$ cat src/rtl/posit_decoder.sv
// -----------------------------------------------------------------------------
// posit_decoder
//   Bit-serial decoder for 32-bit posits with es = 3. The sign is taken raw
//   from bit 31 and the body (bits 30..0) is decoded as it stands, with no
//   two's-complement negation. One body bit is consumed per clock, from
//   bit 30 down to bit 0.
//
//   State sequence:
//     IDLE -> SIGN -> REGIME -> EXP -> MANT -> DONE -> IDLE
//   Consuming bit 0 in any of REGIME, EXP or MANT goes straight to DONE.
//
//   Timing: a start accepted at edge E0 makes done high for the single cycle
//   after edge E0+33. The FSM is back in IDLE after edge E0+34. All result
//   outputs change together at the done edge and then hold until the next
//   done.
//
// Ports
//   clk           in   1  rising-edge clock
//   rst           in   1  asynchronous, active-low reset
//   start         in   1  decode request, sampled only in IDLE
//   p_in          in  32  posit word, captured on the accepting edge
//   sign_out      out  1  raw sign bit (bit 31)
//   k_out         out  6  signed regime value, range -31..30
//   exp_out       out  3  exponent field; truncated bits read as zero
//   mantissa_out  out 32  fraction bits left-aligned at [31], unused LSBs zero
//   zero_flag     out  1  captured word was 0x00000000
//   nar_flag      out  1  captured word was 0x80000000 (NaR)
//   done          out  1  one-cycle pulse; results are valid from that cycle
// -----------------------------------------------------------------------------
module posit_decoder (
  input  logic        clk,
  input  logic        rst,
  input  logic        start,
  input  logic [31:0] p_in,
  output logic        sign_out,
  output logic [5:0]  k_out,
  output logic [2:0]  exp_out,
  output logic [31:0] mantissa_out,
  output logic        zero_flag,
  output logic        nar_flag,
  output logic        done
);

  typedef enum logic [2:0] {
    IDLE,
    SIGN,
    REGIME,
    EXP,
    MANT,
    DONE
  } state_t;

  state_t      state_q;

  // Working registers for the decode in flight.
  logic [31:0] word_q;     // captured posit word
  logic [4:0]  idx_q;      // index of the next body bit to consume
  logic        sign_w_q;
  logic        pol_q;      // regime run polarity
  logic [4:0]  run_q;      // regime run length; zero means no bit seen yet
  logic [2:0]  exp_w_q;
  logic [1:0]  e_pos_q;    // next exponent bit to write (2 down to 0)
  logic [31:0] mant_w_q;
  logic [4:0]  m_pos_q;    // next mantissa bit to write (31 downwards)

  // Published results; these registers drive the output ports directly.
  logic        sign_q;
  logic [5:0]  k_q;
  logic [2:0]  exp_q;
  logic [31:0] mant_q;
  logic        zero_q;
  logic        nar_q;
  logic        done_q;

  logic        cur_bit;
  logic        last_bit;
  logic [4:0]  idx_d;
  logic [5:0]  k_d;

  assign cur_bit  = word_q[idx_q];
  assign last_bit = (idx_q == 5'd0);
  // The index stops at zero instead of wrapping to 31.
  assign idx_d    = last_bit ? 5'd0 : idx_q - 5'd1;
  // A run of ones gives k = run-1. A run of zeros gives k = -run.
  assign k_d      = pol_q ? ({1'b0, run_q} - 6'd1) : (6'd0 - {1'b0, run_q});

  // NOTE: every register in this block is assigned with <=. Each branch
  // therefore reads the values from before this edge, so the order of the
  // statements inside a branch has no effect on the result.
  always_ff @(posedge clk or negedge rst) begin
    if (!rst) begin
      state_q  <= IDLE;
      word_q   <= '0;
      idx_q    <= 5'd30;
      sign_w_q <= 1'b0;
      pol_q    <= 1'b0;
      run_q    <= '0;
      exp_w_q  <= '0;
      e_pos_q  <= 2'd2;
      mant_w_q <= '0;
      m_pos_q  <= 5'd31;
      sign_q   <= 1'b0;
      k_q      <= '0;
      exp_q    <= '0;
      mant_q   <= '0;
      zero_q   <= 1'b0;
      nar_q    <= 1'b0;
      done_q   <= 1'b0;
    end else begin
      case (state_q)
        IDLE: begin
          if (start) begin
            word_q   <= p_in;
            idx_q    <= 5'd30;
            sign_w_q <= 1'b0;
            pol_q    <= 1'b0;
            run_q    <= '0;
            exp_w_q  <= '0;
            e_pos_q  <= 2'd2;
            mant_w_q <= '0;
            m_pos_q  <= 5'd31;
            state_q  <= SIGN;
          end
        end

        SIGN: begin
          sign_w_q <= word_q[31];
          state_q  <= REGIME;
        end

        REGIME: begin
          idx_q <= idx_d;
          if (run_q == 5'd0) begin
            // The first body bit sets the polarity of the run.
            pol_q <= cur_bit;
            run_q <= 5'd1;
            if (last_bit) state_q <= DONE;
          end else if (cur_bit == pol_q) begin
            run_q <= run_q + 5'd1;
            if (last_bit) state_q <= DONE;
          end else begin
            // First opposite bit: the terminator is consumed here.
            state_q <= last_bit ? DONE : EXP;
          end
        end

        EXP: begin
          idx_q            <= idx_d;
          exp_w_q[e_pos_q] <= cur_bit;
          e_pos_q          <= e_pos_q - 2'd1;
          if (last_bit)              state_q <= DONE;
          else if (e_pos_q == 2'd0)  state_q <= MANT;
        end

        MANT: begin
          idx_q             <= idx_d;
          mant_w_q[m_pos_q] <= cur_bit;
          m_pos_q           <= m_pos_q - 5'd1;
          if (last_bit) state_q <= DONE;
        end

        DONE: begin
          if (!done_q) begin
            // First DONE cycle: publish every field together.
            sign_q <= sign_w_q;
            k_q    <= k_d;
            exp_q  <= exp_w_q;
            mant_q <= mant_w_q;
            zero_q <= (word_q == 32'h0000_0000);
            nar_q  <= (word_q == 32'h8000_0000);
            done_q <= 1'b1;
          end else begin
            done_q  <= 1'b0;
            state_q <= IDLE;
          end
        end

        default: state_q <= IDLE;
      endcase
    end
  end

  assign sign_out     = sign_q;
  assign k_out        = k_q;
  assign exp_out      = exp_q;
  assign mantissa_out = mant_q;
  assign zero_flag    = zero_q;
  assign nar_flag     = nar_q;
  assign done         = done_q;

endmodule
$ cat config.mk
export PLATFORM = ihp-sg13g2
export DESIGN_NAME = posit_decoder
export DESIGN_NICKNAME = d
export VERILOG_FILES = /design/src/rtl/posit_decoder.sv
export SDC_FILE = /design/constraint.sdc
export NUM_CORES = 1
export LEC_CHECK = 0
export ABC_AREA = 0
export CORE_MARGIN = 24
export CORE_UTILIZATION = 45
export CTS_CLUSTER_SIZE = 8
export DETAILED_ROUTE_END_ITERATION = 7
export DONT_BUFFER_PORTS = 1
export MAX_ROUTING_LAYER = Metal4
export SYNTH_ARGS = -nofsm -noshare
export SYNTH_HDL_FRONTEND = slang
export SYNTH_SLANG_ARGS = --single-unit
$ cat constraint.sdc
create_clock -name clk -period 2.1 [get_ports clk]
set_input_delay 0.105 -clock clk [delete_from_list [all_inputs] [get_ports clk]]
set_output_delay 0.105 -clock clk [all_outputs]
set_load 0.05 [all_outputs]
# [Word level (Yosys, flattened, before mapping)]
# Cells that the tools add are included.
[op_classes] n_mul=0 n_reduce_logical=22 n_lt_le_gt_ge=5 bitwise=1 n_div=0 shift=0 n_mux=38 add_sub_neg=6 n_eq_ne=12
[op_table] op="case mux 32 bit (2 select lines)" count=1
[op_table] op="bitwise mux 32 bit" count=1
[op_table] op="equality test 32 bit, second input constant" count=1
[op_table] op="logical NOT 32 bit" count=1
[op_table] op="2-to-1 mux 32 bit" count=1
[op_table] op="2-to-1 mux 5 bit" count=6
[op_table] op="case mux 5 bit (2 select lines)" count=3
[op_table] op="2-to-1 mux 3 bit" count=9
[op_table] op="case mux 3 bit (6 select lines)" count=1
[op_table] op="< comparator 5 x 6 -> 1 bit, second input constant" count=2
[op_table] op="AND reduction 2 bit" count=6
[op_table] op="logical NOT 5 bit" count=2
[op_table] op="nonzero test 2 bit" count=5
[op_table] op="subtractor 5 x 1 -> 5 bit, second input constant" count=2
[op_table] op="AND reduction 3 bit" count=3
[op_table] op="equality test 3 x 2 -> 1 bit, second input constant" count=2
[op_table] op="equality test 3 bit, second input constant" count=2
[op_table] op="2-to-1 mux 1 bit" count=6
[op_table] op="2-to-1 mux 6 bit" count=1
[op_table] op="inequality test 2 bit, second input constant" count=3
[op_table] op="inequality test 3 bit, second input constant" count=2
[op_table] op="case mux 3 bit (2 select lines)" count=1
[op_table] op="subtractor 1 x 5 -> 6 bit, first input constant" count=1
[op_table] op="subtractor 5 x 1 -> 6 bit, second input constant" count=1
[op_table] op="19 further kinds" count=21
[word_totals] latch_bits=0 ramBits=0 ff_bits=134 rom_bits=0 n_memories=0 in_bits=35

# [Longest topological paths before layout]
# Gate-level depths: netlist of run 1.
[logic_depth] depth_word=6 ltp_mapped=10

# [Worst setup path after synthesis of run 1]
# Ideal clock, no wire load.
[synth_timing] path_type="flip-flop to flip-flop" from="register idx_q[0]" to="register run_q[2]" required_time_ns=1.981 n_path_buf=3 arrival_time_ns=1.380 setup_slack_ns=0.601 stages_incl_launch_ff=11 setup_ns=0.119 path_cell_list="dfrbpq_1 -> buf_16 -> buf_16 -> mux2_2 -> nor2_2 -> nor4_1 -> nor4_2 -> xnor2_1 -> buf_8 -> or4_2 -> nand3_1"
[synth_via] elab_chain_len=5
[synth_rtl] item="start, declared" line="57" text="logic [4:0] idx_q;"
[synth_rtl] item="start signal, assigned" line="132" text="idx_q <= idx_d;"
[synth_rtl] item="start signal, assigned" line="148" text="idx_q <= idx_d;"
[synth_rtl] item="start signal, assigned" line="156" text="idx_q <= idx_d;"
[synth_rtl] item="binary-select mux 1 bit (select 5 bit)" line="80" text="assign cur_bit = word_q[idx_q];"
[synth_rtl] item="2-to-1 mux 1 bit (implied by the code)" line="80"
[synth_rtl] item="equality test 1 bit" line="138" text="end else if (cur_bit == pol_q) begin"
[synth_rtl] item="inequality test 3 bit (no line)"
[synth_rtl] item="AND reduction 3 bit (no line)"
[synth_rtl] item="end signal, assigned" line="139" text="run_q <= run_q + 5'd1;"
[synth_rtl] item="end, declared" line="60" text="logic [4:0] run_q;"
# No other way between the ends. The select of a mux whose other input is x is not followed.
# A chain may end at the register's enable or synchronous reset.

# [Worst setup path in the final report of run 1]
[layout_timing] from="register idx_q[0]" to="register run_q[4]"
# The elaborated chain is that of the path after synthesis.

==> results of run 1 <==
==> flip-flops by register name, summed over array words and instances (netlist names), 5 cells and up <==
signal and cells:
mant_w_q 32, k_out 6, m_pos_q 5, idx_q 5, run_q 5, mantissa_out 32, word_q 32
==> repair_timing <==
| action | in CTS | in global routing |
|---|---|---|
| hold buffers | 33 | 4 |
| endpoints found under the hold margin | 123 | 22 |
| setup buffers | 0 | 0 |
==> area by class of cell <==
| type | instances | area (um2) |
|---|---|---|
| inverters | 13 | 70.8 |
| flip-flops and latches | 134 | 6560 |
| fillers | 1343 | 12000 |
| repair buffers | 78 | 967 |
| clock buffers | 49 | 1500 |
| clock inverters | 6 | 32.7 |
| multi-input cells | 399 | 4570 |
==> power breakdown <==
group	total [uW]	switching (uW)	internal [uW]
sequential	4740	496	4240
clock	3190	929	2260
combinational	1910	959	947
total	9830	2380	7450
==> routing by layer <==
layer	vias up	routed length (um)
Metal1	2319	-
Metal2	2063	11300
Metal3	49	9110
Metal4	0	216
Metal5	-	0
==> cell families after synthesis <==
kind of cell	after synthesis	synth area share
AOI/OAI and AO/OA	57	0.0460
xor gates and xnor gates	12	0.0148
buffers and inverters	57	0.0548
DFF	134	0.557
muxes	96	0.152
and+or+nand+nor	234	0.175
==> worst register-to-register path: stages, from the launching register on <==
cell and delay (ns):
sg13g2_dfrbpq_1 0.26, sg13g2_buf_2 0.19, sg13g2_mux2_2 0.20, sg13g2_nor3_1 0.10, sg13g2_nor4_1 0.08, sg13g2_nor4_2 0.25
sg13g2_xnor2_1 0.22, sg13g2_buf_1 0.18, sg13g2_nor4_1 0.19, sg13g2_nand3b_1 0.11
==> through the flow <==
stage / instances / util / setup slack [ns] / area (um2)
after floorplan: 590 / - / 0.601 / 11800
after global placement: 587 / 0.448 / 0.320 / 11500
after detailed placement: 587 / 0.448 / 0.216 / 11500
after CTS: 675 / 0.529 / 0.208 / 13600
after global routing: 679 / 0.534 / 0.0644 / 13700
final: 679 / 0.534 / 0.184 / 13700
==> Yosys cell counts <==
master,n
sg13g2_xor2_1,2
sg13g2_mux4_1,2
sg13g2_nor3_1,17
sg13g2_and4_1,1
sg13g2_nor2_1,34
sg13g2_mux2_2,6
sg13g2_nor2_2,1
sg13g2_nand2b_2,1
sg13g2_xnor2_1,10
sg13g2_mux2_1,88
sg13g2_or2_1,1
sg13g2_a22oi_1,7
sg13g2_a21oi_2,1
sg13g2_a21o_1,2
sg13g2_dfrbpq_1,134
sg13g2_or4_2,3
sg13g2_buf_16,3
sg13g2_buf_4,3
sg13g2_inv_1,13
sg13g2_or3_2,1
sg13g2_a21oi_1,12
sg13g2_nor4_1,12
sg13g2_nand2b_1,11
sg13g2_nor2b_1,15
sg13g2_nand3_1,46
sg13g2_nor2b_2,2
sg13g2_nand2_1,61
sg13g2_buf_2,3
sg13g2_or3_1,3
sg13g2_nor4_2,1
sg13g2_o21ai_1,35
sg13g2_buf_1,28
sg13g2_nand4_1,2
sg13g2_nand3b_1,1
sg13g2_and2_1,20
sg13g2_buf_8,7
sg13g2_nor3_2,1
==> worst max path at each step <==
stage                     endpoint  startpoint  slack, ns  cells past startpoint
after floorplan           run_q[2]    idx_q[0]       0.60                     10
after global routing      run_q[4]    idx_q[0]       0.06                      9
after CTS                 run_q[4]    idx_q[0]       0.21                      9
after detailed placement  run_q[4]    idx_q[0]       0.22                      9
after global placement    run_q[2]    idx_q[0]       0.32                      9
final                     run_q[4]    idx_q[0]       0.18                      9
==> impl_summary.txt, run 1 <==
----------------------------------------------------
[STA]
  Share of the clock period used by the worst path after layout ... 0.912
  RSZ-0062 raised after global routing ... no
  Upper clock frequency limit ... 522 MHz
  Setup-failing EPs final ... 0
  Number of max-fanout violations in the final report ... 4
  Setup clock skew after layout ... 0.00712 ns
  Hold Slack ... -0.0179 ns
  Count of endpoints failing hold in the final timing report ... 18
  Total negative slack for setup checks ... 0 ns
  Relative slew margins ... 0.770
  Number of max-slew violations in the final report ... 0
  Crit path time final ... 1.92 ns
  Worst-Margin Slew ... 0.577 ns

[Synthesis]
  Proportion of netlist area held by the largest area contributor ... 0.557
  Mean cell area of the mapped netlist ... 20.0 um2
  Synth unique cells ... 37
  Yosys reg bits ... 134
  Library cell with the largest summed area after synthesis ... sg13g2_dfrbpq_1
  Synthesis Warnings ... 1
  Instance count of the mapped netlist ... 590
  Cell types with the largest area share after synthesis ... sg13g2_dfrbpq_1, sg13g2_mux2_1, sg13g2_nand2_1
  Sequential element share of the synthesized area ... 0.557
  Post-synth net total ... 625
  Cell area after technology mapping ... 0.0118 mm2

[Clock tree]
  Sink Count ... 134
  CTS clock-pin slew for the worst setup and hold paths ... 0.03 ns
  Clock tree root buffer cell ... sg13g2_buf_8
  Clock tree from TritonCTS ... done
  H-Tree Depth ... 5
  Total clock buffers created by CTS ... 49
  Max clock buf depth ... 3
  Resized cells post-CTS ... 0
  Clock insertion delay at the later pin of the skew report ... 0.37 ns

[Floorplan]
  Number of well taps ... 0
  Area of the core ... 0.0257 mm2
  Number of placement rows ... 42
  Effective utilization at floorplan ... 0.459
  Io pins ... 80
  Full die area ... 0.0440 mm2
  Die Span Y ... 210 um
  Die span in x ... 210 um

[Global routing]
  Total grt overflow ... 0
  Number of antenna violations at the first check in global routing ... 0
  Maximum number of pins on one net before global-route repair ... 135
  Global routing usage on Metal3 ... 0.0999
  Wire length of the first global-routing pass ... 32.0 mm
  Number of global-route vias before repair ... 4,783
  Metal2 track demand over resource in global routing ... 0.151
  Metal4 global-route usage ... 0
  Peak-usage layer in the global routing report ... Metal2
  GRT Util Overall ... 0.0850

[Setup path]
  Cells along the critical path ... buf_2 > mux2_2 > nor3_1 > nor4_1 > nor4_2 > xnor2_1 > buf_1 > nor4_1 > nand3b_1
  Beginning of the worst register-to-register path ... idx_q[0]
  Critical Path Start Type ... register
  Worst Path Class, Setup ... register to register
  Most frequent cell on the critical path ... sg13g2_nor4_1
  CP max FO ... 8
  CP max-delay cell ... sg13g2_dfrbpq_1
  Largest incremental delay on the critical path ... 0.26 ns
  Element type at the critical path end ... register
  Critical path required time ... 2.34 ns
  Setup slack of the most critical reg-to-reg path ... 0.18 ns
  Top delay family on crit path ... simple AND/OR/NAND/NOR gates
  CP arrival ... 2.16 ns
  Path depth of the worst reg2reg path ... 9
  Worst reg2reg path endpoint ... run_q[4]
  Count of buffering cells on the critical path with inverters included ... 2

[Final layout]
  Leading cell type in the layout, fill and taps excluded ... sg13g2_dfrbpq_1
  Nets ... 710
  Layout overhead on the synthesized area ... 16.4%
  ANT cells ... 0
  Ratio of cells with drive above 1 in the final layout ... 0.106
  Top library cells by usage in the layout, fill and taps aside ... sg13g2_dfrbpq_1, sg13g2_mux2_1, sg13g2_nand2_1

[Pwr]
  Areal power density over the cells ... 717 mW/mm2
  Worst-case vdd ir drop ... 0.00705 V
  Total chip power ... 9830 uW
  Leakage Power ... 0.856 uW

[Route]
  Post-DRT Antenna Nets ... 0
  Total via count in the routed design ... 4,431
  Per-cell routed wire length ... 30.3 um
  Detailed-routing iteration count for the pre-antenna-repair pass ... 4
  Routed vias/inst ... 6.53
  Number of remaining DRC errors ... 0
  Iteration-0 DRC Markers ... 171
  Wire length after detailed routing ... 20.6 mm

[Min path]
  Tightest Hold Check Type ... input pin to asynchronous set/reset pin

[Status]
  Run status ... complete, but fails checks
  Violated checks ... negative hold slack, max-fanout violations

[Placed design]
  Routability congestion estimate ... 0.635
  Quantity of I/O buffers inserted on ports ... 0
  DPL Wire Length ... 14.0 mm

[Run]
  Max-Cap Viols ... 0

----------------------------------------------------
Power figures use the tool's default switching activity.
==> inputs of run 2 (changes only) <==
ABC_AREA = unset   (was 0)
CTS_CLUSTER_SIZE = 5   (was 8)
PLACE_DENSITY_LB_ADDON = 0.05   (was unset)
==> run 2 against run 1 <==
Effect of this change:
- the flow finishes with violations (max-fanout violations)
- core utilization is 0.37 points higher
- register-to-register slack improved by 0.02 ns
- combinational power about the same
- non-clock buffer count is 22 higher
- critical path type unchanged
- largest power group unchanged
==> impl_summary.txt, run 2 (synthesis gave the netlist of run 1 again) <==
----------------------------------------------------
[STA]
  Upper clock frequency limit ... 528 MHz
  Setup-failing EPs final ... 0
  Final WS setup ... 0.205 ns
  Worst-Margin Slew ... 0.431 ns
  Relative slew margins ... 0.828
  Number of max-fanout violations in the final report ... 1
  RSZ-0062 raised after global routing ... no
  Number of max-slew violations in the final report ... 0
  Crit path time final ... 1.89 ns
  Count of endpoints failing hold in the final timing report ... 0
  Setup clock skew after layout ... 0.00607 ns
  Total negative slack for setup checks ... 0 ns
  Share of the clock period used by the worst path after layout ... 0.902

[Clock tree]
  Clock tree root buffer cell ... sg13g2_buf_8
  H-Tree Depth ... 5
  Clock tree from TritonCTS ... done
  Number of setup buffers added after CTS ... 0
  Total clock buffers created by CTS ... 49
  Max clock buf depth ... 3
  CTS clock-pin slew for the worst setup and hold paths ... 0.03 ns
  Sink Count ... 134
  Clock insertion delay at the later pin of the skew report ... 0.37 ns

[Final layout]
  Layout overhead on the synthesized area ... 17.2%
  Area of combinational cells with multiple inputs ... 0.00457 mm2
  Nets ... 732
  Post-layout instance count excluding filler cells ... 701
  Ratio of cells with drive above 1 in the final layout ... 0.101
  Footprint of the flip-flops and latches ... 0.00656 mm2
  Top library cells by usage in the layout, fill and taps aside ... sg13g2_dfrbpq_1, sg13g2_mux2_1, sg13g2_nand2_1
  Number of inserted filler cells in the final layout ... 1,370
  Area of all placed cells without fillers ... 0.0138 mm2
  ANT cells ... 0
  Leading cell type in the layout, fill and taps excluded ... sg13g2_dfrbpq_1

[Setup path]
  Cells along the critical path ... buf_4 > mux2_2 > nor3_1 > nor4_1 > nor4_2 > buf_1 > xnor2_1 > buf_1 > buf_1 > o21ai_1 > nand3b_1
  Critical path required time ... 2.34 ns
  Element type at the critical path end ... register
  Most frequent cell on the critical path ... sg13g2_buf_1
  Critical Path Start Type ... register
  CP max-delay cell ... sg13g2_dfrbpq_1
  Worst Path Class, Setup ... register to register
  CP max FO ... 8
  CP arrival ... 2.13 ns
  Largest incremental delay on the critical path ... 0.27 ns

[Floorplan]
  Area of the core ... 0.0257 mm2
  Die span in x ... 210 um
  Full die area ... 0.0440 mm2
  Die Span Y ... 210 um
  Effective utilization at floorplan ... 0.459
  Number of placement rows ... 42
  Io pins ... 80
  Number of well taps ... 0

[Pwr]
  Worst-case vdd ir drop ... 0.00997 V
  Total chip power ... 9820 uW
  Part of the power in the clock network ... 0.325
  Part of the total power dissipated in sequential elements ... 0.482
  Internal Dissipation ... 7460 uW
  Sw Ratio ... 0.239
  Leakage Power ... 0.846 uW
  Switching Power ... 2350 uW
  Share of power burned in combinational logic ... 0.193
  Areal power density over the cells ... 711 mW/mm2

[Status]
  Run status ... complete, but fails checks
  Violated checks ... max-fanout violations

[Placed design]
  Quantity of I/O buffers inserted on ports ... 0
  Placement-stage worst setup slack ... 0.167 ns
  Number of instances in the placed design ... 588
  Routability congestion estimate ... 0.613
  Cell area after placement ... 0.0115 mm2
  DPL Wire Length ... 13.8 mm

[Run]
  Max-Cap Viols ... 0

[Global routing]
  Number of global-route vias before repair ... 4,814
  GRT Util Overall ... 0.0842
  Wire length of the first global-routing pass ... 31.4 mm
  Maximum number of pins on one net before global-route repair ... 73
  Total grt overflow ... 0
  Number of antenna violations at the first check in global routing ... 0

[Route]
  Wire length on Metal3 ... 9.16 mm
  Per-cell routed wire length ... 29.3 um
  Post-DRT Antenna Nets ... 0
  Wire length after detailed routing ... 20.5 mm
  Iteration-0 DRC Markers ... 163
  Number of remaining DRC errors ... 0
  Wl on Metal2 ... 11.2 mm
  Total via count in the routed design ... 4,434
  Routed vias/inst ... 6.33
  Wire length on Metal4 ... 201 um
  Detailed-routing iteration count for the pre-antenna-repair pass ... 4

[Min path]
  Tightest Hold Check Type ... input pin to register

----------------------------------------------------
-- run 2: cell types whose count changed in the layout (fill, tap and decap cells not counted) --
cell	previous run	this run
sg13g2_buf_2	4	3
sg13g2_buf_16	18	16
sg13g2_buf_1	37	60
sg13g2_buf_4	0	2
-- run 2: path summary, 6_finish.rpt --
path,startpoint,endpoint,slack [ns],cells after the start
hold / removal,start,state_q[2],0.05,5
min in group asynchronous,rst,state_q[0],0.49,2
setup / recovery,idx_q[0],run_q[4],0.21,11
max in group asynchronous,rst,word_q[28],0.85,5
setup reg to reg,idx_q[0],run_q[4],0.21,11
hold reg to reg,mant_w_q[5],mant_w_q[5],0.29,2
-- run 2: repair_timing --
| action | in CTS | in global routing |
|---|---|---|
| endpoints found under the hold margin | 105 | 0 |
| setup endpoints to repair | 0 | 2 |
| resized for setup | 0 | 1 |
| hold buffers | 35 | 0 |
-- run 2: layout make-up --
type,count,area share
clock buffers,49,0.109
flip-flops and latches,134,0.476
multi-input cells,399,0.331
clock inverters,6,0.00237
repair buffers,100,0.0770
inverters,13,0.00513
-- run 2: power by group through the flow --
stage / Sequential (uW) / Clock [uW] / Combinational, uW
after CTS: 4760 / 3210 / 1890
after detailed placement: 4770 / 0 / 1810
after global routing: 4810 / 3340 / 2100
after global placement: 4770 / 0 / 1770
after floorplan: 4550 / 0 / 1860
final: 4740 / 3190 / 1890
-- run 2: worst max-delay path: cells and delay by family, from the launching register on --
family	cells	cell delay (ns)
buffers and inverters	4	0.62
AND/OR/NAND/NOR	4	0.46
flip-flops	1	0.27
multiplexers	1	0.19
XOR/XNOR	1	0.13
AO/OA/AOI/OAI	1	0.10
-- run 2: metal layers --
layer   part of all wire  vias up  global-route usage
Metal5                 0        -                   -
Metal2              0.54     2025               0.147
Metal1                 -     2366                   -
Metal3              0.45       43               0.101
Metal4            0.0098        0                   0
-- run 2: stage by stage --
step	hold WS (ns)	utilization
2_1_floorplan	0.202	-
3_3_place_gp	0.237	0.449
3_5_place_dp	0.238	0.449
4_1_cts	0.0389	0.531
5_1_grt	0.0552	0.537
6_report	0.0518	0.537
==> inputs of run 3 (changes only) <==
clock period = 2.2 ns   (was 2.1 ns; I/O delays follow)
==> run 3 against run 2 <==
Effect of this change:
- the run still ends with max-fanout violations unresolved
- final cell count fell by 3.1%
- design area decreased by 0.50%
- power decreased by 4.6%
- via count shrank 1.6%
- clock skew is 0.014 ns higher
- critical path type unchanged
- critical endpoint unchanged
==> impl_summary.txt, run 3 (synthesis gave the netlist of run 1 again) <==
----------------------------------------------------
[STA]
  RSZ-0062 raised after global routing ... no
  Final WS setup ... 0.323 ns
  Setup-failing EPs final ... 0
  Worst-Margin Slew ... 0.451 ns
  Share of the clock period used by the worst path after layout ... 0.853
  Relative slew margins ... 0.820
  Crit path time final ... 1.88 ns
  Upper clock frequency limit ... 533 MHz
  Number of max-slew violations in the final report ... 0
  Total negative slack for setup checks ... 0 ns
  Count of endpoints failing hold in the final timing report ... 0
  Setup clock skew after layout ... 0.0202 ns
  Number of max-fanout violations in the final report ... 4

[Placed design]
  DPL Wire Length ... 14.0 mm
  Quantity of I/O buffers inserted on ports ... 0
  Cell area after placement ... 0.0116 mm2
  Placement-stage worst setup slack ... 0.277 ns
  Routability congestion estimate ... 0.618
  Number of instances in the placed design ... 588

[Final layout]
  ANT cells ... 0
  Top library cells by usage in the layout, fill and taps aside ... sg13g2_dfrbpq_1, sg13g2_mux2_1, sg13g2_nand2_1
  Leading cell type in the layout, fill and taps excluded ... sg13g2_dfrbpq_1
  Nets ... 710
  Post-layout instance count excluding filler cells ... 679
  Area of all placed cells without fillers ... 0.0137 mm2
  Number of inserted filler cells in the final layout ... 1,355
  Ratio of cells with drive above 1 in the final layout ... 0.108
  Layout overhead on the synthesized area ... 16.6%

[Floorplan]
  Full die area ... 0.0440 mm2
  Io pins ... 80
  Number of well taps ... 0
  Area of the core ... 0.0257 mm2
  Die Span Y ... 210 um
  Die span in x ... 210 um
  Number of placement rows ... 42
  Effective utilization at floorplan ... 0.459

[Pwr]
  Worst-case vdd ir drop ... 0.00685 V
  Leakage Power ... 0.856 uW
  Areal power density over the cells ... 682 mW/mm2
  Total chip power ... 9370 uW

[Clock tree]
  Clock tree root buffer cell ... sg13g2_buf_8
  Total clock buffers created by CTS ... 49
  Clock tree from TritonCTS ... done
  Number of setup buffers added after CTS ... 0
  Clock insertion delay at the later pin of the skew report ... 0.38 ns
  Max clock buf depth ... 3
  Resized cells post-CTS ... 0
  Hold-fix buffer count after cts ... 33
  H-Tree Depth ... 5
  Sink Count ... 134
  CTS clock-pin slew for the worst setup and hold paths ... 0.02 ns

[Global routing]
  Maximum number of pins on one net before global-route repair ... 135
  GRT Util Overall ... 0.0845
  Total grt overflow ... 0
  Number of global-route vias before repair ... 4,785
  Wire length of the first global-routing pass ... 31.6 mm
  Number of antenna violations at the first check in global routing ... 0

[Route]
  Wire length after detailed routing ... 20.1 mm
  Post-DRT Antenna Nets ... 0
  Detailed-routing iteration count for the pre-antenna-repair pass ... 4
  Per-cell routed wire length ... 29.7 um
  Total via count in the routed design ... 4,364
  Routed vias/inst ... 6.43
  Number of remaining DRC errors ... 0
  Iteration-0 DRC Markers ... 181

[Setup path]
  CP arrival ... 2.12 ns
  Setup slack of the most critical reg-to-reg path ... 0.32 ns
  Path depth of the worst reg2reg path ... 10
  Launch point of the critical path ... idx_q[0]
  Worst reg2reg path endpoint ... run_q[4]
  Beginning of the worst register-to-register path ... idx_q[0]
  CP max FO ... 8
  Critical path required time ... 2.44 ns
  Element type at the critical path end ... register
  Worst Path Class, Setup ... register to register
  Critical Path Start Type ... register

[Run]
  Max-Cap Viols ... 0

[Min path]
  Tightest Hold Check Type ... input pin to register
  Critical hold path startpoint ... start
  Hold endpoint ... state_q[2]
  WHS Path Cells ... 5

[Status]
  Run status ... complete, but fails checks
  Violated checks ... max-fanout violations

----------------------------------------------------
## run 3: how the worst max path moves through the flow
stage,cells past startpoint,to,slack (ns)
final,10,run_q[4],0.32
after global routing,10,run_q[4],0.11
after CTS,8,mant_w_q[16],0.28
after detailed placement,8,mant_w_q[16],0.28
after global placement,10,mant_w_q[29],0.34
after floorplan,10,run_q[2],0.70
## run 3: area by class of cell
type,instances,area [um2],area share
clock inverters,6,32.7,0.00238
flip-flops and latches,134,6560,0.478
inverters,13,70.8,0.00515
clock buffers,49,1500,0.110
multi-input cells,399,4570,0.333
repair buffers,78,994,0.0724
## run 3: per-layer routing
layer / vias up / share of wire / global-route usage / wire length (um)
Metal1: 2318 / - / - / -
Metal2: 2005 / 0.55 / 0.152 / 11100
Metal3: 41 / 0.44 / 0.0980 / 8880
Metal4: 0 / 0.0090 / 0 / 182
Metal5: - / 0 / - / 0
## run 3: report_power, final
part | switching (uW) | internal [uW] | total, uW
registers | 466 | 4050 | 4510
logic | 903 | 928 | 1830
clock network | 861 | 2160 | 3020
total | 2230 | 7140 | 9370
## run 3: critical path: stages (launching register included)
cell and delay [ns]:
sg13g2_dfrbpq_1 0.26, sg13g2_buf_1 0.24, sg13g2_mux2_2 0.23, sg13g2_nor3_1 0.09, sg13g2_nor4_1 0.08, sg13g2_nor4_2 0.22
sg13g2_xnor2_1 0.16, sg13g2_buf_1 0.17, sg13g2_buf_1 0.11, sg13g2_o21ai_1 0.11, sg13g2_nand3b_1 0.09
## run 3: through the flow
step | util | hold WS (ns)
2_1_floorplan | - | 0.207
3_3_place_gp | 0.450 | 0.242
3_5_place_dp | 0.450 | 0.243
4_1_cts | 0.531 | -0.0864
5_1_grt | 0.535 | 0.0736
6_report | 0.535 | 0.0643
